===== config.mk =====
export PLATFORM = asap7
export DESIGN_NAME = bias_loader
export DESIGN_NICKNAME = d
export VERILOG_FILES = /design/src/rtl/bias_loader_pkg.sv /design/src/rtl/bias_loader.sv
export SDC_FILE = /design/constraint.sdc
export NUM_CORES = 1
export LEC_CHECK = 0
export BUFFER_PORTS_ARGS = -buffer_cell BUFx2_ASAP7_75t_R
export CORE_MARGIN = 1.2
export CORE_UTILIZATION = 53
export CORNER = TC
export CTS_CLUSTER_DIAMETER = 30
export DETAILED_ROUTE_END_ITERATION = 7
export PLACE_DENSITY = 0.85
export SLEW_MARGIN = 20
export SYNTH_ARGS = -nofsm -noshare
export SYNTH_HDL_FRONTEND = slang
export SYNTH_SLANG_ARGS = --single-unit

===== constraint.sdc =====
# times in ps, capacitances in fF
create_clock -name clock -period 280 [get_ports clock]
set_clock_uncertainty 10 [all_clocks]
set_input_delay 28 -clock clock [delete_from_list [all_inputs] [get_ports clock]]
set_output_delay 28 -clock clock [all_outputs]
set_load 1 [all_outputs]

===== src/rtl/bias_loader_pkg.sv =====
// Shared layer definitions for the bias loader: byte width,
// loader state encoding and the lane-index width helper.
package bias_loader_pkg;

    localparam int BYTE_W = 8;

    typedef enum logic {
        FILL = 1'b0,
        FULL = 1'b1
    } ld_state_e;

    function automatic int idx_w(input int size);
        return $clog2(size);
    endfunction

endpackage


===== src/rtl/bias_loader.sv =====
// Serial-to-parallel bias loader: bytes fill a shadow bank,
// a swap commits the full shadow bank to the active bias vector.
module bias_loader
    import bias_loader_pkg::*;
#(
    parameter int SIZE = 16
) (
    input  logic                   clock,
    input  logic                   reset,
    input  logic [BYTE_W-1:0]      in_data,
    input  logic                   in_valid,
    output logic                   in_ready,
    input  logic                   flush,
    input  logic                   swap,
    output logic [BYTE_W*SIZE-1:0] bias_out,
    output logic                   bias_valid,
    output logic                   shadow_full
);

    localparam int            IW   = idx_w(SIZE);
    localparam logic [IW-1:0] LAST = IW'(SIZE - 1);

    ld_state_e                          state_q;
    logic [IW-1:0]                      idx_q;
    logic [SIZE-1:0][BYTE_W-1:0]        shadow_q;
    logic [SIZE-1:0][BYTE_W-1:0]        active_q;
    logic                               bias_valid_q;
    logic                               shadow_full_q;
    logic                               in_ready_q;
    logic                               beat;

    assign beat = in_valid && in_ready_q;

    // Priority: reset, flush, swap (FULL only), accepted beat (FILL only)
    always_ff @(posedge clock) begin
        if (reset) begin
            state_q       <= FILL;
            idx_q         <= '0;
            shadow_q      <= '0;
            active_q      <= '0;
            bias_valid_q  <= 1'b0;
            shadow_full_q <= 1'b0;
            in_ready_q    <= 1'b0;
        end else if (flush) begin
            state_q       <= FILL;
            idx_q         <= '0;
            shadow_full_q <= 1'b0;
            in_ready_q    <= 1'b1;
        end else begin
            unique case (state_q)
                FILL: begin
                    in_ready_q <= 1'b1;
                    if (beat) begin
                        shadow_q[idx_q] <= in_data;
                        if (idx_q == LAST) begin
                            idx_q         <= '0;
                            state_q       <= FULL;
                            shadow_full_q <= 1'b1;
                            in_ready_q    <= 1'b0;
                        end else begin
                            idx_q <= idx_q + IW'(1);
                        end
                    end
                end
                FULL: begin
                    in_ready_q <= 1'b0;
                    if (swap) begin
                        active_q      <= shadow_q;
                        bias_valid_q  <= 1'b1;
                        shadow_full_q <= 1'b0;
                        state_q       <= FILL;
                        in_ready_q    <= 1'b1;
                    end
                end
                default: begin
                    state_q <= FILL;
                end
            endcase
        end
    end

    assign in_ready    = in_ready_q;
    assign bias_out    = active_q;
    assign bias_valid  = bias_valid_q;
    assign shadow_full = shadow_full_q;

endmodule

==> impl_metrics.env, run 1 <==
export IMPL_outcome="finished clean"
export IMPL_num_vias=10430
export IMPL_place_gp_congestion=0.5628
export IMPL_fillers=1391
export IMPL_ys_flop_type="DFFHQNx1"
export IMPL_area_growth_pct=13.48
export IMPL_drt_m2_wl_um=1159
export IMPL_ff_latch_area_um2=76.98
export IMPL_dr_wl_m3_um=1439
export IMPL_maxCapViolations=0
export IMPL_wl_um=3031
export IMPL_layout_drive_gt1_share=0.4147
export IMPL_synth_fa_ha_area_frac=0
export IMPL_swShare=0.2071
export IMPL_ys_seq_area_frac=0.5013
export IMPL_syn_inst=1142
export IMPL_wl_m4_um=345
export IMPL_r2r_start="state_q"
export IMPL_timing_fmax_mhz=3625
export IMPL_leakagePower_nw=186.8
export IMPL_crit_path_start_kind="flip-flop"
export IMPL_ys_ff_latch=264
export IMPL_rrSetupSlack_ps=4
export IMPL_drc=0
export IMPL_clkPwrFrac=0.424
export IMPL_rsz0062_at_grt="yes"
export IMPL_finalHoldViolCount=0
export IMPL_slowest_delay_ps=59
export IMPL_min_to="shadow_q[79]"
export IMPL_grt_pass1_wl_um=4739
export IMPL_stdcell_area_um2=174.3
export IMPL_startpoint="state_q"
export IMPL_synth_compound_area_share=0.2354
export IMPL_cp_arrival_ps=360
export IMPL_worst_slew_pin_slew_ps=119.2
export IMPL_min_from="in_data[7]"
export IMPL_ios=144
export IMPL_syn_avg_cell_area_um2=0.1345
export IMPL_core_area_um2=283.8
export IMPL_drtIter0Drc=407
export IMPL_die_y_um=19.42
export IMPL_path_max_fanout=23
export IMPL_drv_slew=0
export IMPL_postSynth_asyncResetShare=0
export IMPL_rows=62
export IMPL_endpoint_kind="flip-flop"
export IMPL_synth_warnings=1
export IMPL_h_tree_depth=1
export IMPL_timing_rr_end="bias_out[102]"
export IMPL_cts_buffer_depth=3
export IMPL_dieArea_um2=377.2
export IMPL_grt_pass1_vias=9357
export IMPL_hold_path_depth=5
export IMPL_dieWidth_um=19.42
export IMPL_slew_headroom=0.6274
export IMPL_placed_cell_area_um2=163.3
export IMPL_peakVddDrop_mv=4.439
export IMPL_p_sw_uw=425.6
export IMPL_dpl_hpwl_um=1924
export IMPL_p_seq_frac=0.547
export IMPL_track_usage=0.09320
export IMPL_post_drt_wl_per_cell_um=2.083
export IMPL_detail_route_vias_per_cell=7.166
export IMPL_syn_num_nets=1155
export IMPL_crit_path_frequent_cell="BUFx6f"
export IMPL_netlist_area_um2=153.6
export IMPL_setup_viol=0
export IMPL_synth_comb_area_leader="compound AO/OA/AOI/OAI gates"
export IMPL_numClockSinks=264
export IMPL_nets=1322
export IMPL_overflow=0
export IMPL_portBuffers=143
export IMPL_fin_crit_sh=0.9852
export IMPL_min_delay_path_class="primary input to flip-flop"
export IMPL_power_frac_comb=0.028
export IMPL_initial_core_util=0.5410
export IMPL_cts_buffers_inserted=30
export IMPL_power_internal_mw=1.629
export IMPL_first_pass_iters=4
export IMPL_ys_types=25
export IMPL_grt_max_degree=73
export IMPL_synthSimpleGateAreaFrac=0.1397
export IMPL_clk_latency_ps=100
export IMPL_cts_root_buffer="BUFx4"
export IMPL_multi_input_area_um2=57.59
export IMPL_path_clk_slew_ps=16
export IMPL_cts_tree="built"
export IMPL_antenna_cells=0
export IMPL_pwr_density_cell_nw_per_um2=11790
export IMPL_worstPathCellList="BUFx3, INVx1, AND3x1, BUFx6f, BUFx6f, NAND2x1, OA211x2"
export IMPL_synth_xor_area_share=0
export IMPL_worstRegToRegCells=7
export IMPL_crit_required_ps=364
export IMPL_criticalPathCategory="flip-flop to flip-flop"
export IMPL_ant_nets=0
export IMPL_slowest_stage="DFFHQNx1"
export IMPL_fin_tns_setup_ps=0
export IMPL_min_period_ps=275.9
power by group through the flow:
stage / clock network (mW) / registers (mW) / logic (mW)
2_1_floorplan: 0 / 1.16 / 0.0367
3_3_place_gp: 0 / 1.16 / 0.0494
3_5_place_dp: 0 / 1.16 / 0.0496
4_1_cts: 0.877 / 1.13 / 0.0574
5_1_grt: 0.912 / 1.12 / 0.0613
6_report: 0.872 / 1.12 / 0.0583
per-layer routing:
layer	GRT usage	share of wire
M2	0.2250	0.38
M3	0.1849	0.47
M4	0.02332	0.11
M5	0.02026	0.028
M6	0	0
M7	0	0
sequential cells by signal, summed over array words and instances (netlist names):
name	flops
bias_valid	1
idx_q	4
shadow_q	128
shadow_full	1
in_ready	1
state_q	1
bias_out	128
logic make-up (layout without fill, tap and decap cells):
group / after synthesis / in the layout
compound gates: 326 / 326
buf+inv: 313 / 502
flops: 264 / 264
simple gates: 239 / 239
worst max-delay path: cells and delay by family (launching register included):
family                 cells  cell delay (ps)
buffers and inverters      4              102
AND/OR/NAND/NOR            2               47
flip-flops                 1               59
AO/OA/AOI/OAI              1               37
layout make-up:
| cell class | count | share of cell area |
|---|---|---|
| flip-flops and latches | 264 | 0.4417 |
| well taps | 124 | 0.02075 |
| clock inverters | 3 | 0.001255 |
| clock buffers | 51 | 0.04250 |
| repair buffers | 230 | 0.1083 |
| inverters | 218 | 0.05505 |
| multi-input cells | 565 | 0.3305 |
cells in the mapped netlist (2+ instances only):
master	instances	area share
DFFHQNx1	264	0.50
OA211x2	256	0.19
INVx1	217	0.062
NAND2x1	191	0.11
AO21x1	66	0.038
BUFx2	56	0.027
OR3x1	18	0.010
BUFx6f	16	0.015
BUFx3	13	0.0074
OR5x1	6	0.0046
AND2x2	5	0.0028
AND3x1	5	0.0028
BUFx12f	5	0.0085
BUFx4f	5	0.0038
NOR2x1	5	0.0028
OR4x1	3	0.0020
AND4x1	2	0.0013
OR2x2	2	0.0011
stage by stage:
step / setup WS, ps / total power [mW] / cells / hold WS (ps) / utilization
final: 4.136 / 2.055 / 1455 / 5.355 / 0.6140
after global placement: 17.28 / 1.211 / 1357 / 41.28 / 0.5754
after CTS: 6.875 / 2.059 / 1446 / 0.1641 / 0.6112
after global routing: -2.308 / 2.096 / 1455 / 1.200 / 0.6140
after floorplan: 10.32 / 1.198 / 1142 / 12.71 / -
after detailed placement: 14.98 / 1.211 / 1357 / 40.50 / 0.5754
how the worst max path moves through the flow:
| stage | endpoint | slack (ps) | cells past startpoint |
|---|---|---|---|
| finish | bias_out[102] | 4 | 7 |
| floorplan | shadow_q[80] | 10 | 6 |
| global route | bias_out[102] | -2 | 7 |
| global placement | bias_out[19] | 17 | 7 |
| detailed placement | shadow_q[113] | 15 | 6 |
| CTS | bias_out[8] | 7 | 7 |
placed cells by master, fill, tap and decap left out, types with 2 or more instances in the layout:
| master | n |
|---|---|
| AND2x2 | 5 |
| AND3x1 | 5 |
| AND4x1 | 2 |
| AO21x1 | 66 |
| BUFx10 | 6 |
| BUFx2 | 191 |
| BUFx3 | 27 |
| BUFx4 | 3 |
| BUFx4f | 8 |
| BUFx6f | 18 |
| BUFx8 | 28 |
| DFFHQNx1 | 264 |
| INVx1 | 216 |
| INVx3 | 3 |
| NAND2x1 | 191 |
| NOR2x1 | 5 |
| OA211x2 | 256 |
| OR2x2 | 2 |
| OR3x1 | 18 |
| OR4x1 | 3 |
| OR5x1 | 6 |
what timing repair did:
action                     in CTS  in global routing
setup endpoints to repair       0                 13
resized for setup               0                  1
setup buffers                   0                  5
hold endpoints to repair      122                 15
hold buffers                   35                  4
No activity file was read; power rests on OpenSTA's default activity.
==> inputs of run 2 (changes only) <==
- CORE_MARGIN: 1.2 -> 1.5
==> run 2 against run 1 <==
The flow now finishes with violations (setup timing); setup slack worse by 12 ps; total power down 0.55%; non-clock buffer count down 6; core utilization down 0.23 points; critical path depth down 2; via count about the same; sequential power about the same; register-to-register slack worse by 12 ps; count of clock-buffer cells in the layout up 2; final area about the same; die area up 6.3%; wire length up 2.8%.
==> impl_metrics.env, run 2 (synthesis gave the netlist of run 1 again) <==
export IMPL_worst_hold_slack_ps=3.727
export IMPL_path_clk_slew_ps=16
export IMPL_power_frac_comb=0.030
export IMPL_drc=0
export IMPL_track_usage=0.09020
export IMPL_pwr_density_cell_nw_per_um2=11730
export IMPL_area_growth_pct=13.42
export IMPL_r2r_start="state_q"
export IMPL_ant_nets=0
export IMPL_final_cells=1448
export IMPL_numClockSinks=264
export IMPL_dieArea_um2=400.9
export IMPL_violations="setup timing"
export IMPL_fin_crit_sh=1.028
export IMPL_nets=1316
export IMPL_worst_slew_pin_slew_ps=173.3
export IMPL_worstRegToRegCells=5
export IMPL_drtIter0Drc=334
export IMPL_min_period_ps=287.7
export IMPL_setup_viol=11
export IMPL_crit_path_start_kind="flip-flop"
export IMPL_overflow=0
export IMPL_portBuffers=143
export IMPL_cts_root_buffer="BUFx4"
export IMPL_first_pass_iters=6
export IMPL_dpl_hpwl_um=1975
export IMPL_initial_core_util=0.5393
export IMPL_die_y_um=20.02
export IMPL_rrSetupSlack_ps=-8
export IMPL_path_max_fanout=84
export IMPL_final_cell_mix="DFFHQNx1 (263), OA211x2 (256), INVx1 (216)"
export IMPL_slowest_delay_ps=63
export IMPL_slowest_stage="DFFHQNx1"
export IMPL_final_common_cell="DFFHQNx1"
export IMPL_cts_tree="built"
export IMPL_crit_buf_inv=2
export IMPL_criticalPathCategory="flip-flop to flip-flop"
export IMPL_outcome="finished with violations"
export IMPL_leakagePower_nw=187.0
export IMPL_hold_path_depth=4
export IMPL_fillers=1314
export IMPL_min_delay_path_class="primary input to flip-flop"
export IMPL_p_sw_uw=419.4
export IMPL_cts_buffers_inserted=30
export IMPL_ff_latch_area_um2=77.00
export IMPL_timing_rr_end="bias_out[40]"
export IMPL_layout_drive_gt1_share=0.4131
export IMPL_multi_input_area_um2=57.61
export IMPL_min_to="shadow_q[54]"
export IMPL_place_gp_congestion=0.5361
export IMPL_finalHoldViolCount=0
export IMPL_rows=62
export IMPL_power_internal_mw=1.624
export IMPL_antenna_cells=0
export IMPL_timing_fmax_mhz=3475
export IMPL_grt_pass1_vias=9255
export IMPL_grt_max_degree=85
export IMPL_detail_route_vias_per_cell=7.195
export IMPL_endpoint_kind="flip-flop"
export IMPL_pre_cts_slack_ps=11.88
export IMPL_drv_slew=0
export IMPL_grt_pass1_wl_um=4838
export IMPL_cp_arrival_ps=370
export IMPL_fin_ws_ps=-7.730
export IMPL_num_vias=10420
export IMPL_clk_latency_ps=100
export IMPL_peakVddDrop_mv=4.524
export IMPL_p_seq_frac=0.551
export IMPL_startpoint="state_q"
export IMPL_h_tree_depth=1
export IMPL_wl_um=3116
export IMPL_ios=144
export IMPL_dp_cells=1352
export IMPL_swShare=0.2053
export IMPL_core_area_um2=284.7
export IMPL_crit_family="flip-flops"
export IMPL_worstPathCellList="INVx1, AND3x2, BUFx24, NAND2x1, OA211x2"
export IMPL_clkPwrFrac=0.420
export IMPL_slew_headroom=0.4583
export IMPL_dieWidth_um=20.02
export IMPL_crit_required_ps=362
export IMPL_maxCapViolations=0
export IMPL_post_drt_wl_per_cell_um=2.152
export IMPL_cts_buffer_depth=3
export IMPL_min_from="in_data[6]"
## run 2: worst register-to-register path: stages (launching register included)
cell	delay [ps]
DFFHQNx1	63
INVx1	20
AND3x2	38
BUFx24	31
NAND2x1	76
OA211x2	43
## run 2: repair_timing
action,in CTS,in global routing
resized for setup,0,2
setup buffers,0,1
setup endpoints to repair,0,8
hold buffers,38,4
endpoints found under the hold margin,121,24
## run 2: worst max-delay path by stage
stage	to	slack (ps)	depth (start not counted)
global placement	shadow_q[108]	16	4
detailed placement	shadow_q[124]	12	5
finish	bias_out[40]	-8	5
floorplan	shadow_q[80]	10	6
global route	bias_out[40]	-0.8	5
CTS	state_q	5	6
## run 2: per-layer routing
| metal | wire length (µm) | part of all wire | vias up | track usage |
|---|---|---|---|---|
| M7 | 0 | 0 | - | 0 |
| M6 | 0 | 0 | 0 | 0 |
| M4 | 360 | 0.12 | 108 | 0.02436 |
| M1 | - | - | 4091 | - |
| M2 | 1173 | 0.38 | 5514 | 0.2182 |
| M5 | 86 | 0.028 | 0 | 0.01825 |
| M3 | 1495 | 0.48 | 706 | 0.1784 |
## run 2: power groups by stage
stage | Sequential [mW] | Combinational, mW | Clock [mW]
after floorplan | 1.16 | 0.0367 | 0
after global placement | 1.16 | 0.0490 | 0
after detailed placement | 1.16 | 0.0495 | 0
after CTS | 1.13 | 0.0593 | 0.861
after global routing | 1.12 | 0.0632 | 0.903
final | 1.12 | 0.0605 | 0.858
## run 2: per-stage QoR
| step | cell area (µm²) | total power [mW] | util | setup TNS [ps] |
|---|---|---|---|---|
| 3_5_place_dp | 163.6 | 1.211 | 0.5745 | 0 |
| 4_1_cts | 173.8 | 2.046 | 0.6102 | 0 |
| 2_1_floorplan | 153.6 | 1.198 | - | 0 |
| 3_3_place_gp | 163.6 | 1.211 | 0.5745 | 0 |
| 5_1_grt | 174.2 | 2.089 | 0.6117 | -0.7774 |
| 6_report | 174.2 | 2.043 | 0.6117 | -25.91 |
## run 2: cell type report
type                       instances  share of cell area
inverter                         218             0.05508
timing repair buffer             224              0.1087
tap                              124             0.02076
clock buffer                      53             0.04261
sequential                       264              0.4421
multi-input combinational        565              0.3307
==> inputs of run 3 (changes only) <==
- CORE_ASPECT_RATIO: not set -> 1.4
==> run 3 against run 2 <==
The flow still finishes with violations (setup timing); sequential power barely moved; wire length decreased by 0.35%; via count decreased by 0.53%; setup slack gained 7.2 ps; final area is 0.30% higher; flip-flop and latch count unchanged; core utilization shrank 0.30 points; first-iteration DRC count down 19%; critical path type unchanged; highest routed layer unchanged.
==> impl_metrics.env, run 3 (synthesis gave the netlist of run 1 again) <==
export IMPL_dpl_hpwl_um=1999
export IMPL_cts_setup_buffers=0
export IMPL_worst_hold_slack_ps=7.166
export IMPL_grt_pass1_vias=9387
export IMPL_rows=74
export IMPL_worst_slew_pin_slew_ps=108.6
export IMPL_path_clk_slew_ps=16
export IMPL_grt_max_degree=72
export IMPL_final_common_cell="DFFHQNx1"
export IMPL_pwr_density_cell_nw_per_um2=11270
export IMPL_place_gp_congestion=0.5349
export IMPL_antenna_cells=0
export IMPL_leakagePower_nw=187.7
export IMPL_drt_m2_wl_um=1158
export IMPL_area_growth_pct=13.76
export IMPL_rrSetupSlack_ps=-0.5
export IMPL_dieArea_um2=402.3
export IMPL_detail_route_vias_per_cell=7.031
export IMPL_fin_ws_ps=-0.5440
export IMPL_core_area_um2=287.0
export IMPL_timing_fmax_mhz=3565
export IMPL_wl_m4_um=294
export IMPL_drc=0
export IMPL_slowest_delay_ps=59
export IMPL_path_max_fanout=71
export IMPL_cts_tree="built"
export IMPL_ios=144
export IMPL_cp_arrival_ps=361
export IMPL_peakVddDrop_mv=3.725
export IMPL_clk_latency_ps=101
export IMPL_min_period_ps=280.5
export IMPL_setup_viol=1
export IMPL_worstPathCellList="BUFx3, INVx1, AND3x2, BUFx10, NAND2x1, OA211x2"
export IMPL_worstRegToRegCells=6
export IMPL_endpoint="bias_out[15]"
export IMPL_drv_slew=0
export IMPL_pre_cts_slack_ps=5.536
export IMPL_first_pass_iters=4
export IMPL_stdcell_area_um2=174.7
export IMPL_cts_root_buffer="BUFx4"
export IMPL_portBuffers=143
export IMPL_slew_headroom=0.6605
export IMPL_wl_um=3105
export IMPL_dr_wl_m3_um=1569
export IMPL_dieWidth_um=17.39
export IMPL_timing_rr_end="bias_out[15]"
export IMPL_post_drt_wl_per_cell_um=2.107
export IMPL_nets=1322
export IMPL_slowest_stage="DFFHQNx1"
export IMPL_placed_cell_area_um2=164.4
export IMPL_overflow=0
export IMPL_drtIter0Drc=272
export IMPL_endpoint_kind="flip-flop"
export IMPL_h_tree_depth=1
export IMPL_cts_buffers_inserted=28
export IMPL_criticalPathCategory="flip-flop to flip-flop"
export IMPL_layout_drive_gt1_share=0.4140
export IMPL_ant_nets=0
export IMPL_maxCapViolations=0
export IMPL_outcome="finished with violations"
export IMPL_fin_crit_sh=1.002
export IMPL_crit_required_ps=360
export IMPL_cts_buffer_depth=3
export IMPL_initial_core_util=0.5351
export IMPL_startpoint="state_q"
export IMPL_num_vias=10360
export IMPL_r2r_start="state_q"
export IMPL_final_cell_mix="DFFHQNx1 (264), OA211x2 (256), INVx1 (216)"
export IMPL_min_delay_path_class="primary input to flip-flop"
export IMPL_track_usage=0.08895
export IMPL_rsz0062_at_grt="yes"
export IMPL_crit_path_start_kind="flip-flop"
export IMPL_numClockSinks=264
export IMPL_violations="setup timing"
export IMPL_finalHoldViolCount=0
export IMPL_grt_pass1_wl_um=4766
export IMPL_die_y_um=23.14
-- run 3: cell types whose count changed in the layout (fill, tap and decap cells not counted), sizes merged --
| cell | change |
|---|---|
| BUF | +2 |
-- run 3: how the worst min path moves through the flow --
stage / start / end / cells past startpoint
3_5_place_dp: reset / in_ready / 2
6_report: swap / shadow_full / 6
4_1_cts: in_data[4] / shadow_q[36] / 3
2_1_floorplan: reset / in_ready / 1
3_3_place_gp: reset / in_ready / 2
5_1_grt: swap / shadow_full / 6
-- run 3: through the flow --
step	util	power [mW]	cells	TNS, ps
after floorplan	-	1.198	1142	0
after detailed placement	0.5728	1.210	1380	0
after global routing	0.6087	2.009	1474	-1.685
final	0.6087	1.969	1474	-0.5440
after global placement	0.5728	1.209	1380	0
after CTS	0.6056	1.971	1467	0
-- run 3: layer usage --
metal	part of all wire	up-vias	GRT usage
M2	0.37	5527	0.2008
M3	0.51	621	0.1878
M5	0.026	0	0.01907
M6	0	0	0
M1	-	4099	-
M4	0.095	117	0.02280
M7	0	-	0
-- run 3: layout make-up --
| cell class | count | area [µm²] |
|---|---|---|
| clock buffers | 47 | 6.474 |
| flip-flops and latches | 264 | 76.98 |
| well taps | 148 | 4.316 |
| inverters | 218 | 9.594 |
| repair buffers | 232 | 19.67 |
| multi-input cells | 565 | 57.66 |
| fillers | 1390 | 112.3 |
-- run 3: critical path, delay by kind of cell (launching register included) --
kind | cells | cell delay [ps]
compound gates | 1 | 41
buf+inv | 3 | 77
flops | 1 | 59
simple gates | 2 | 55
-- run 3: what timing repair did --
| item | 4_1_cts | 5_1_grt |
|---|---|---|
| cloned | 0 | 2 |
| hold buffers | 40 | 5 |
| gates resized for setup | 1 | 3 |
| setup endpoints to repair | 1 | 34 |
| endpoints found under the hold margin | 122 | 27 |
-- run 3: power breakdown --
group	internal [mW]	switching, mW	leakage (nW)	total, mW
Sequential	1.12	0.00245	57.7	1.12
Combinational	0.0201	0.0386	122	0.0588
Clock	0.417	0.369	8.30	0.786
Total	1.56	0.410	188	1.97
